===== src/rtl/instr_queue_param_pkg.sv =====
// Shared decode/dispatch types: default field widths, the NOP opcode and the
// instruction record that the queue, RS and ROB exchange.
package viola_pkg;

    localparam int OP_W_DEF  = 5;
    localparam int REG_W_DEF = 5;
    localparam int IMM_W_DEF = 32;

    localparam logic [OP_W_DEF-1:0] NOP_OP = 5'b11111;

    typedef struct packed {
        logic [OP_W_DEF-1:0]  op;
        logic [REG_W_DEF-1:0] rs1;
        logic [REG_W_DEF-1:0] rs2;
        logic [REG_W_DEF-1:0] rd;
        logic [IMM_W_DEF-1:0] imm;
        logic                 has_imm;
    } instr_t;

endpackage


===== src/rtl/instr_queue_param_if.sv =====
// Decoder-to-issue bundle for the instruction queue: decoded instruction in,
// backpressure and status, dispatched instruction out.
interface instr_queue_param_if
    import viola_pkg::*;
#(
    parameter int DEPTH = 16,
    parameter int OP_W  = OP_W_DEF,
    parameter int REG_W = REG_W_DEF,
    parameter int IMM_W = IMM_W_DEF
) ();
    localparam int CNT_W = $clog2(DEPTH + 1);

    logic [OP_W-1:0]  op;
    logic [REG_W-1:0] rs1;
    logic [REG_W-1:0] rs2;
    logic [REG_W-1:0] rd;
    logic [IMM_W-1:0] imm;
    logic             has_imm;
    logic             flush;
    logic             rs_full;
    logic             rob_full;

    logic             iq_full;
    logic             iq_afull;
    logic [CNT_W-1:0] count;
    logic             shooted;
    logic [OP_W-1:0]  op_out;
    logic [REG_W-1:0] rs1_out;
    logic [REG_W-1:0] rs2_out;
    logic [REG_W-1:0] rd_out;
    logic [IMM_W-1:0] imm_out;
    logic             has_imm_out;

    modport master (
        output op, rs1, rs2, rd, imm, has_imm, flush, rs_full, rob_full,
        input  iq_full, iq_afull, count, shooted,
               op_out, rs1_out, rs2_out, rd_out, imm_out, has_imm_out
    );

    modport slave (
        input  op, rs1, rs2, rd, imm, has_imm, flush, rs_full, rob_full,
        output iq_full, iq_afull, count, shooted,
               op_out, rs1_out, rs2_out, rd_out, imm_out, has_imm_out
    );

endinterface


===== src/rtl/instr_queue_param_ring_buffer.sv =====
// Generic DEPTH x WIDTH circular buffer; pointers wrap at DEPTH-1 so DEPTH need
// not be a power of two. Callers must not push when full or pop when empty.
module iq_ring_buffer #(
    parameter int DEPTH = 16,
    parameter int WIDTH = 8
) (
    input  logic                         clk,
    input  logic                         rst,
    input  logic                         clr,
    input  logic                         push,
    input  logic                         pop,
    input  logic [WIDTH-1:0]             wdata,
    output logic [WIDTH-1:0]             rdata,
    output logic [$clog2(DEPTH+1)-1:0]   count,
    output logic                         full,
    output logic                         empty
);
    localparam int PTR_W = (DEPTH > 1) ? $clog2(DEPTH) : 1;
    localparam int CNT_W = $clog2(DEPTH + 1);

    logic [WIDTH-1:0] mem [DEPTH];
    logic [PTR_W-1:0] head_q, head_d, tail_q, tail_d;
    logic [CNT_W-1:0] count_q, count_d;

    function automatic logic [PTR_W-1:0] wrap_inc(input logic [PTR_W-1:0] p);
        return (p == PTR_W'(DEPTH - 1)) ? '0 : p + PTR_W'(1);
    endfunction

    always_comb begin
        head_d  = head_q;
        tail_d  = tail_q;
        count_d = count_q;
        if (clr) begin
            head_d  = '0;
            tail_d  = '0;
            count_d = '0;
        end else begin
            if (push) tail_d = wrap_inc(tail_q);
            if (pop)  head_d = wrap_inc(head_q);
            case ({push, pop})
                2'b10:   count_d = count_q + CNT_W'(1);
                2'b01:   count_d = count_q - CNT_W'(1);
                default: count_d = count_q;
            endcase
        end
    end

    always_ff @(posedge clk) begin
        if (rst) begin
            head_q  <= '0;
            tail_q  <= '0;
            count_q <= '0;
        end else begin
            head_q  <= head_d;
            tail_q  <= tail_d;
            count_q <= count_d;
        end
    end

    // Storage is not reset; head/tail/count alone define which entries are live.
    always_ff @(posedge clk) begin
        if (push && !clr && !rst) mem[tail_q] <= wdata;
    end

    assign rdata = mem[head_q];
    assign count = count_q;
    assign full  = (count_q == CNT_W'(DEPTH));
    assign empty = (count_q == '0);

endmodule


===== src/rtl/instr_queue_param.sv =====
// In-order instruction queue between decoder and RS/ROB dispatch: NOP decode,
// dispatch gating, branch flush and registered dispatch outputs around a ring buffer.
module instr_queue_param
    import viola_pkg::*;
#(
    parameter int DEPTH        = 16,
    parameter int OP_W         = OP_W_DEF,
    parameter int REG_W        = REG_W_DEF,
    parameter int IMM_W        = IMM_W_DEF,
    parameter int AFULL_MARGIN = 2
) (
    input  logic                clk,
    input  logic                rst,
    instr_queue_param_if.slave  bus
);
    localparam int CNT_W = $clog2(DEPTH + 1);
    localparam int ENT_W = OP_W + 3 * REG_W + IMM_W + 1;
    localparam logic [OP_W-1:0] NOP = {OP_W{1'b1}};

    typedef struct packed {
        logic [OP_W-1:0]  op;
        logic [REG_W-1:0] rs1;
        logic [REG_W-1:0] rs2;
        logic [REG_W-1:0] rd;
        logic [IMM_W-1:0] imm;
        logic             has_imm;
    } entry_t;

    localparam entry_t OUT_RST = entry_t'({NOP, {(ENT_W - OP_W){1'b0}}});

    entry_t           wr_entry, rd_entry;
    entry_t           out_q, out_d;
    logic             shooted_q, shooted_d;
    logic             enq, deq;
    logic             rb_full, rb_empty;
    logic [CNT_W-1:0] rb_count;

    assign wr_entry = {bus.op, bus.rs1, bus.rs2, bus.rd, bus.imm, bus.has_imm};

    // Full blocks enqueue even when a dequeue frees a slot in the same cycle.
    assign enq = (bus.op != NOP) && !rb_full && !bus.flush && !rst;
    assign deq = !rb_empty && !bus.rs_full && !bus.rob_full && !bus.flush && !rst;

    iq_ring_buffer #(
        .DEPTH (DEPTH),
        .WIDTH (ENT_W)
    ) u_ring (
        .clk   (clk),
        .rst   (rst),
        .clr   (bus.flush),
        .push  (enq),
        .pop   (deq),
        .wdata (wr_entry),
        .rdata (rd_entry),
        .count (rb_count),
        .full  (rb_full),
        .empty (rb_empty)
    );

    always_comb begin
        out_d     = out_q;
        out_d.op  = NOP;
        shooted_d = 1'b0;
        if (bus.flush) begin
            out_d = OUT_RST;
        end else if (deq) begin
            out_d     = rd_entry;
            shooted_d = 1'b1;
        end
    end

    always_ff @(posedge clk) begin
        if (rst) begin
            out_q     <= OUT_RST;
            shooted_q <= 1'b0;
        end else begin
            out_q     <= out_d;
            shooted_q <= shooted_d;
        end
    end

    assign bus.iq_full     = rb_full;
    assign bus.iq_afull    = (rb_count >= CNT_W'(DEPTH - AFULL_MARGIN));
    assign bus.count       = rb_count;
    assign bus.shooted     = shooted_q;
    assign bus.op_out      = out_q.op;
    assign bus.rs1_out     = out_q.rs1;
    assign bus.rs2_out     = out_q.rs2;
    assign bus.rd_out      = out_q.rd;
    assign bus.imm_out     = out_q.imm;
    assign bus.has_imm_out = out_q.has_imm;

endmodule


===== src/flat_wrapper.sv =====
// flat-port wrapper written by rule: the top's interface ports become plain ports
module instr_queue_param_flat import viola_pkg::*;
#(
    parameter int DEPTH        = 16,
    parameter int OP_W         = OP_W_DEF,
    parameter int REG_W        = REG_W_DEF,
    parameter int IMM_W        = IMM_W_DEF,
    parameter int AFULL_MARGIN = 2
)
  (clk, rst, bus_op, bus_rs1, bus_rs2, bus_rd, bus_imm, bus_has_imm, bus_flush, bus_rs_full, bus_rob_full, bus_iq_full, bus_iq_afull, bus_count, bus_shooted, bus_op_out, bus_rs1_out, bus_rs2_out, bus_rd_out, bus_imm_out, bus_has_imm_out);
  instr_queue_param_if #(.DEPTH(DEPTH), .OP_W(OP_W), .REG_W(REG_W), .IMM_W(IMM_W)) bus_i ();
  input  logic clk;
  input  logic rst;
  input wire logic [$bits(bus_i.op)-1:0] bus_op;
  input wire logic [$bits(bus_i.rs1)-1:0] bus_rs1;
  input wire logic [$bits(bus_i.rs2)-1:0] bus_rs2;
  input wire logic [$bits(bus_i.rd)-1:0] bus_rd;
  input wire logic [$bits(bus_i.imm)-1:0] bus_imm;
  input wire logic [$bits(bus_i.has_imm)-1:0] bus_has_imm;
  input wire logic [$bits(bus_i.flush)-1:0] bus_flush;
  input wire logic [$bits(bus_i.rs_full)-1:0] bus_rs_full;
  input wire logic [$bits(bus_i.rob_full)-1:0] bus_rob_full;
  output wire logic [$bits(bus_i.iq_full)-1:0] bus_iq_full;
  output wire logic [$bits(bus_i.iq_afull)-1:0] bus_iq_afull;
  output wire logic [$bits(bus_i.count)-1:0] bus_count;
  output wire logic [$bits(bus_i.shooted)-1:0] bus_shooted;
  output wire logic [$bits(bus_i.op_out)-1:0] bus_op_out;
  output wire logic [$bits(bus_i.rs1_out)-1:0] bus_rs1_out;
  output wire logic [$bits(bus_i.rs2_out)-1:0] bus_rs2_out;
  output wire logic [$bits(bus_i.rd_out)-1:0] bus_rd_out;
  output wire logic [$bits(bus_i.imm_out)-1:0] bus_imm_out;
  output wire logic [$bits(bus_i.has_imm_out)-1:0] bus_has_imm_out;
  assign bus_i.op = bus_op;
  assign bus_i.rs1 = bus_rs1;
  assign bus_i.rs2 = bus_rs2;
  assign bus_i.rd = bus_rd;
  assign bus_i.imm = bus_imm;
  assign bus_i.has_imm = bus_has_imm;
  assign bus_i.flush = bus_flush;
  assign bus_i.rs_full = bus_rs_full;
  assign bus_i.rob_full = bus_rob_full;
  assign bus_iq_full = bus_i.iq_full;
  assign bus_iq_afull = bus_i.iq_afull;
  assign bus_count = bus_i.count;
  assign bus_shooted = bus_i.shooted;
  assign bus_op_out = bus_i.op_out;
  assign bus_rs1_out = bus_i.rs1_out;
  assign bus_rs2_out = bus_i.rs2_out;
  assign bus_rd_out = bus_i.rd_out;
  assign bus_imm_out = bus_i.imm_out;
  assign bus_has_imm_out = bus_i.has_imm_out;
  instr_queue_param #(.DEPTH(DEPTH), .OP_W(OP_W), .REG_W(REG_W), .IMM_W(IMM_W), .AFULL_MARGIN(AFULL_MARGIN)) u_core (.clk(clk), .rst(rst), .bus(bus_i));
endmodule

===== config.mk =====
export PLATFORM = ihp-sg13g2
export DESIGN_NAME = instr_queue_param_flat
export DESIGN_NICKNAME = d
export VERILOG_FILES = /design/src/rtl/instr_queue_param_pkg.sv /design/src/rtl/instr_queue_param_if.sv /design/src/rtl/instr_queue_param_ring_buffer.sv /design/src/rtl/instr_queue_param.sv /design/src/flat_wrapper.sv
export SDC_FILE = /design/constraint.sdc
export NUM_CORES = 1
export LEC_CHECK = 0
export BUFFER_PORTS_ARGS = -buffer_cell sg13g2_buf_2
export CORE_ASPECT_RATIO = 0.7
export CORE_UTILIZATION = 41
export CTS_BUF_LIST = sg13g2_buf_4 sg13g2_buf_8 sg13g2_buf_16
export CTS_CLUSTER_SIZE = 6
export DETAILED_ROUTE_END_ITERATION = 7
export PLACE_DENSITY_LB_ADDON = 0.3
export SETUP_SLACK_MARGIN = 0.1
export SKIP_LAST_GASP = 1
export SLEW_MARGIN = 15
export SYNTH_ARGS = -nofsm -noshare
export SYNTH_HDL_FRONTEND = slang
export SYNTH_SLANG_ARGS = --single-unit

===== constraint.sdc =====
create_clock -name clk -period 1.9 [get_ports clk]
set_input_delay 0.57 -clock clk [delete_from_list [all_inputs] [get_ports clk]]
set_output_delay 0.57 -clock clk [all_outputs]
set_load 0.02 [all_outputs]

======== After elaboration in Yosys (flattened, before gate mapping) ========
Memories as Yosys holds them, arrays and structs flattened. A register that Yosys moved wholly into a read port is not among the register bits.
Cells that the tools add are included.
W data, S select, Z words.
storage, ports and cells
  flip-flop bits (word level) ............. 67
  bits in writable memories ............... 848
  bits of input ports ..................... 58
  output and inout bits ................... 61
  word-level logic and storage cells ...... 50
  memories ................................ 1
memories
  memory             words  width  read ports  clocked after Yosys merged registers in  wr ports  line                                 source
  u_core.u_ring.mem  16     53     1           1                                        1         instr_queue_param_ring_buffer.sv:21  logic [WIDTH-1:0] mem [DEPTH];
operators by class
  $add $sub $neg .......................... 4
  order comparisons ....................... 1
  equality and inequality tests ........... 6
  multiplexer cells ....................... 8
  bitwise gates (word level) .............. 1
  reduce and logical (&&, ||, !) cells .... 19
operators with widths
  operator               number
  $mux W4                4
  $pmux W5 S2            1
  $logic_and A1 B1 Y1    9
  $add A4 B1 Y4 const B  2
  $eq A4 B4 Y1 const B   2
  $logic_not A1 Y1       6
  $add A5 B1 Y5 const B  1
  $eq A5 B5 Y1 const B   1
  $ge A5 B4 Y1 const B   1
  $logic_not A5 Y1       1
  $ne A5 B5 Y1 const B   1
  $sub A5 B1 Y5 const B  1
  $mux W1                3
  $reduce_or A3 Y1       1
  $eq A2 B1 Y1 const B   1
  $eq A2 B2 Y1 const B   1
  $reduce_bool A2 Y1     1
  $reduce_or A2 Y1       1
  $not A1 Y1             1

======== Longest topological paths before layout ========
  word-level depth ........................ 9
  depth in mapped cells ................... 10
  mapped depth without buffers ............ 6

======== Hierarchy ========
From an unflattened synthesis, not the netlist that was laid out.
second synthesis, totals
  cell total of the unflattened synthesis .. 2691
  area, all modules ....................... 76483.8 sq um
by module, submodules not included
  module             times used  cells an instance  area an instance (sq um)  seq. area each (sq um)
  iq_ring_buffer     1           2459               72330.7                   42375.3
  instr_queue_param  1           232                4153.2                    2645.4

======== Worst setup path after synthesis ========
Ideal clock, no wire load.
  path type ............................... input -> register
  from .................................... input port bus_op[1]
  to ...................................... memory u_core.u_ring.mem[6][10] (netlist bit)
  library setup time ...................... 0.123 ns
  arrival time ............................ 1.557 ns
  required time ........................... 1.777 ns
  slack ................................... 0.220 ns
  stages .................................. 10
  path buffers ............................ 5
  cells stage by stage .................... buf_8 > and4_2 > a22oi_1 > buf_4 > nand3b_1 > buf_4 > or2_2 > buf_16 > buf_16 > mux2_2
between the ends
  longest elaborated chain between the ends .. 8
RTL lines
  item                              line                                 source
  start, declared                   flat_wrapper.sv:14                   input wire logic [$bits(bus_i.op)-1:0] bus_op;
  $ne A5 B5 Y1                      instr_queue_param.sv:41              assign enq = (bus.op != NOP) && !rb_full && !bus.flush && !rst;
  $logic_and A1 B1 Y1 (3 in a row)  instr_queue_param.sv:41
  $logic_and A1 B1 Y1 (2 in a row)  instr_queue_param_ring_buffer.sv:62  if (push && !clr && !rst) mem[tail_q] <= wdata;
  $mux W1                           instr_queue_param_ring_buffer.sv:62
  $mux W1 (implied by the code)     instr_queue_param_ring_buffer.sv:62
  end, declared                     instr_queue_param_ring_buffer.sv:21
Every way passes these cells.

======== Worst setup path in the final report ========
  from .................................... register u_core.u_ring.count_q[0], in the netlist u_core.u_ring.count[0]
  to ...................................... output port bus_iq_full
between the ends
  longest elaborated chain between the ends .. 1
RTL lines
  item                    line                                 source
  start, declared         instr_queue_param_ring_buffer.sv:23  logic [CNT_W-1:0] count_q, count_d;
  start signal, assigned  instr_queue_param_ring_buffer.sv:56  count_q <= count_d;
  $eq A5 B5 Y1            instr_queue_param_ring_buffer.sv:67  assign full = (count_q == CNT_W'(DEPTH));
  end, declared           flat_wrapper.sv:23                   output wire logic [$bits(bus_i.iq_full)-1:0] bus_iq_full;
Every way passes these cells.

==> results.cfg <==
[status]
status = finished, violations left
failed_checks = fanout limit

[logic_synthesis]
synth_seq_cells = 919
yosys_warnings = 1
synth_area_mm2 = 0.0781
netlist_instances = 2624
synth.distinct_cells = 37
postSynthAreaPerCell_um2 = 29.7
yosysSeqAreaShare_pct = 57.7

[global_route]
grt_use_metal4_pct = 0.0149
grt_max_degree = 17
use_metal3_pct = 14.7
grt_antenna_before_repair = 0
grt_pass1_vias = 26700
busiest_layer = Metal2
track_usage_pct = 8.19
gr-usage-metal2_pct = 18.2
gr-total-overflow = 0
grt_pass1_wl_um = 210000

[cts]
clock_sinks = 919
htreeDepth = 5
cts-hold-fix-buffers = 0
cts_buffer_depth = 4
clock-root-buffer = buf_16
tritoncts = built
cts.clk_slew.worst_paths_ns = 0.02
insertion_delay_ns = 0.43
cts_buffers = 203

[die]
die_y_um = 400
design.die.area_mm2 = 0.223
start_util_pct = 41.3
fp.dieW_um = 557
rows = 96
nWellTaps = 0
core-area_mm2 = 0.189
io_pins = 119

[drt]
drt_pass1_iterations = 6
viasPerCell = 5.85
ant_nets = 0
drt_wl_total_um = 142000
remaining_drc_errors = 0
num_vias = 23600
drt-initial-drc-count = 783
wl_per_cell_um = 35.2

[placement]
gp_congestion = 0.454
dp.cells = 3814
place_ws_ns = -0.0767
place.port_buffers = 118
hpwl_um = 104000
postPlaceCellArea_mm2 = 0.0862

[setup_path]
cpPeakStageDelay_ns = 0.18
cp_data_required_time_ns = 1.33
cp-startpoint = u_core.u_ring.count[0]
timing.rr.end = u_core.u_ring.mem[3][47]
cp-end-kind = output port
r2r-start = u_core.u_ring.count[0]
path_class = flip-flop to output port
crit_path_cell_trace = buf_8, or2_2, or3_1, nor2_2, buf_8
arrival_ns = 1.11
crit_top_cell = buf_8
rrSetupSlack_ns = 0.29
cp_max_fo = 2
cp-endpoint = bus_iq_full
start_kind = flip-flop
cp_slowest_cell = dfrbpq_2
r2r_cells = 8

[power]
power.internal_mw = 43.5
power.switching_mw = 7.67
vdd_ir_drop_max_mv = 5.29
comb_power_share_pct = 2.5
power_density_mw_per_mm2 = 534
fin_total_pwr_mw = 51.2
leakage_nw = 6620
seqPwrFrac_pct = 52.9
swShare_pct = 15.0
clkPwrFrac_pct = 44.6

[timing]
worst_slew_pin_slew_ns = 0.411
finalWorstPathRequiredPeriod_ns = 1.68
maxSlewViolCount = 0
clock_skew_ns = 0.0191
fin_crit_sh_pct = 88.4
max_freq_mhz = 596
fin_tns_setup_ns = 0
max-slew-margin-rel_pct = 83.6
worst_slack_ns = 0.221
finalHoldViolCount = 0
final-setup-viol-count = 0
rsz0062_at_grt = true
drv_fanout = 1

[cells_and_area]
stdcell_count = 4031
num_antenna_cells = 0
fin_nets = 4083
drive_above_1_share_pct = 18.1
area_growth_pct = 22.7
regArea_mm2 = 0.0450
n_fill_cell = 9725
stdcell_area_mm2 = 0.0958
final_cell_mix = tiehi (919), dfrbpq_1 (917), mux2_1 (724), buf_16 (228), buf_1 (227)
final_common_cell = tiehi
multiInputGateArea_mm2 = 0.0271

[run]
max_cap_viol_count = 0

[hold_path]
worstHoldPathType = flip-flop to flip-flop
## worst max-delay path: cells and delay by family, from the launching register on
kind          cells  cell delay [ns]
buf+inv           2             0.15
flops             1             0.18
simple gates      3             0.35
## final cells by class
type	instances	area share, %
tie cells	919	6.96
flip-flops and latches	919	47.0
multi-input cells	1387	28.3
inverters	2	0.0133
clock buffers	209	9.90
repair buffers	593	7.75
clock inverters	2	0.0171
## what timing repair did
item | in CTS | in global routing
setup buffers | 5 | 1
endpoints found under the setup margin | 1 | 1
resized for setup | 8 | 2
pin swaps | 3 | 3
## power by group through the flow
stage                     registers [mW]  logic [mW]  clock network (mW)
after floorplan                     27.2       0.996                   0
after global placement              27.2        1.26                   0
after detailed placement            27.2        1.27                   0
after CTS                           27.1        1.28                23.0
after global routing                27.1        1.45                23.8
final                               27.1        1.30                22.8
## sequential cells by signal, summed over array words and instances, names as in the netlist, named ones only
signal	cells
u_core.bus.imm_out	32
u_core.u_ring.mem	848
u_core.u_ring.count	5
u_core.bus.has_imm_out	1
u_core.bus.rs2_out	5
u_core.u_ring.tail_q	4
u_core.bus.rs1_out	5
u_core.u_ring.head_q	4
u_core.bus.rd_out	5
u_core.bus.shooted	1
u_core.bus.op_out	5
## Yosys cell counts
library cell    n  area [um^2]
mux4_1        212         8080
a22oi_1        97         1050
or3_1           4         50.8
buf_16         73         3310
buf_2          54          490
inv_2           1         7.26
a221oi_1        1         14.5
nor4_2          1         21.8
nand2b_1       22          200
inv_1           1         5.44
nand3b_1        4         50.8
buf_1         133          965
xnor2_1         2         29.0
nand4_1         5         54.4
tiehi           1         7.26
nand2_1         4         29.0
or4_1           1         14.5
and3_1          1         12.7
or3_2           1         14.5
mux2_2        130         2590
nand2_2         1         10.9
buf_8          35          826
and4_2          2         32.7
mux2_1        724        13100
xor2_1          6         87.1
a21oi_1        60          544
nor4_1          1         10.9
or2_2          13          142
or2_1           6         54.4
dfrbpq_1      919        45000
nand3_1        23          209
and2_1          2         18.1
buf_4          20          290
a21o_1         34          432
o21ai_1         4         36.3
nor2_1         19          138
nor2b_1         7         63.5
## layer usage
layer | wire length (um) | part of all wire (%)
Metal5 | 6 | 0.0042
Metal4 | 511 | 0.36
Metal3 | 69900 | 49
Metal2 | 71600 | 50
## worst min path at each step
stage | startpoint | endpoint | slack (ns) | depth (start not counted)
6_report | u_core.bus.imm_out[28] | u_core.bus.imm_out[28] | 0.29 | 2
3_5_place_dp | u_core.bus.imm_out[11] | u_core.bus.imm_out[11] | 0.29 | 2
5_1_grt | bus_rs2[1] | u_core.u_ring.mem[3][39] | 0.25 | 2
4_1_cts | bus_imm[29] | u_core.u_ring.mem[8][30] | 0.21 | 2
3_3_place_gp | u_core.u_ring.head_q[3] | u_core.u_ring.head_q[3] | 0.28 | 1
2_1_floorplan | u_core.u_ring.head_q[3] | flip-flop | 0.27 | 1
## per-stage QoR
step,hold WS [ns],utilization (%)
after floorplan,0.266,-
after global placement,0.282,45.6
after detailed placement,0.288,45.6
after CTS,0.213,50.7
after global routing,0.255,50.7
final,0.291,50.7
## logic make-up (layout without fill, tap and decap cells)
kind of cell    Yosys count  after routing  share of synthesized area, %
compound gates          196            196                          2.66
buf+inv                 317            806                          7.55
other cells               1            919                       0.00930
mux                    1066           1066                          30.5
flops                   919            919                          57.7
xor+xnor                  8              8                         0.149
simple gates            117            117                          1.44
(Power assumes the default switching activity.)
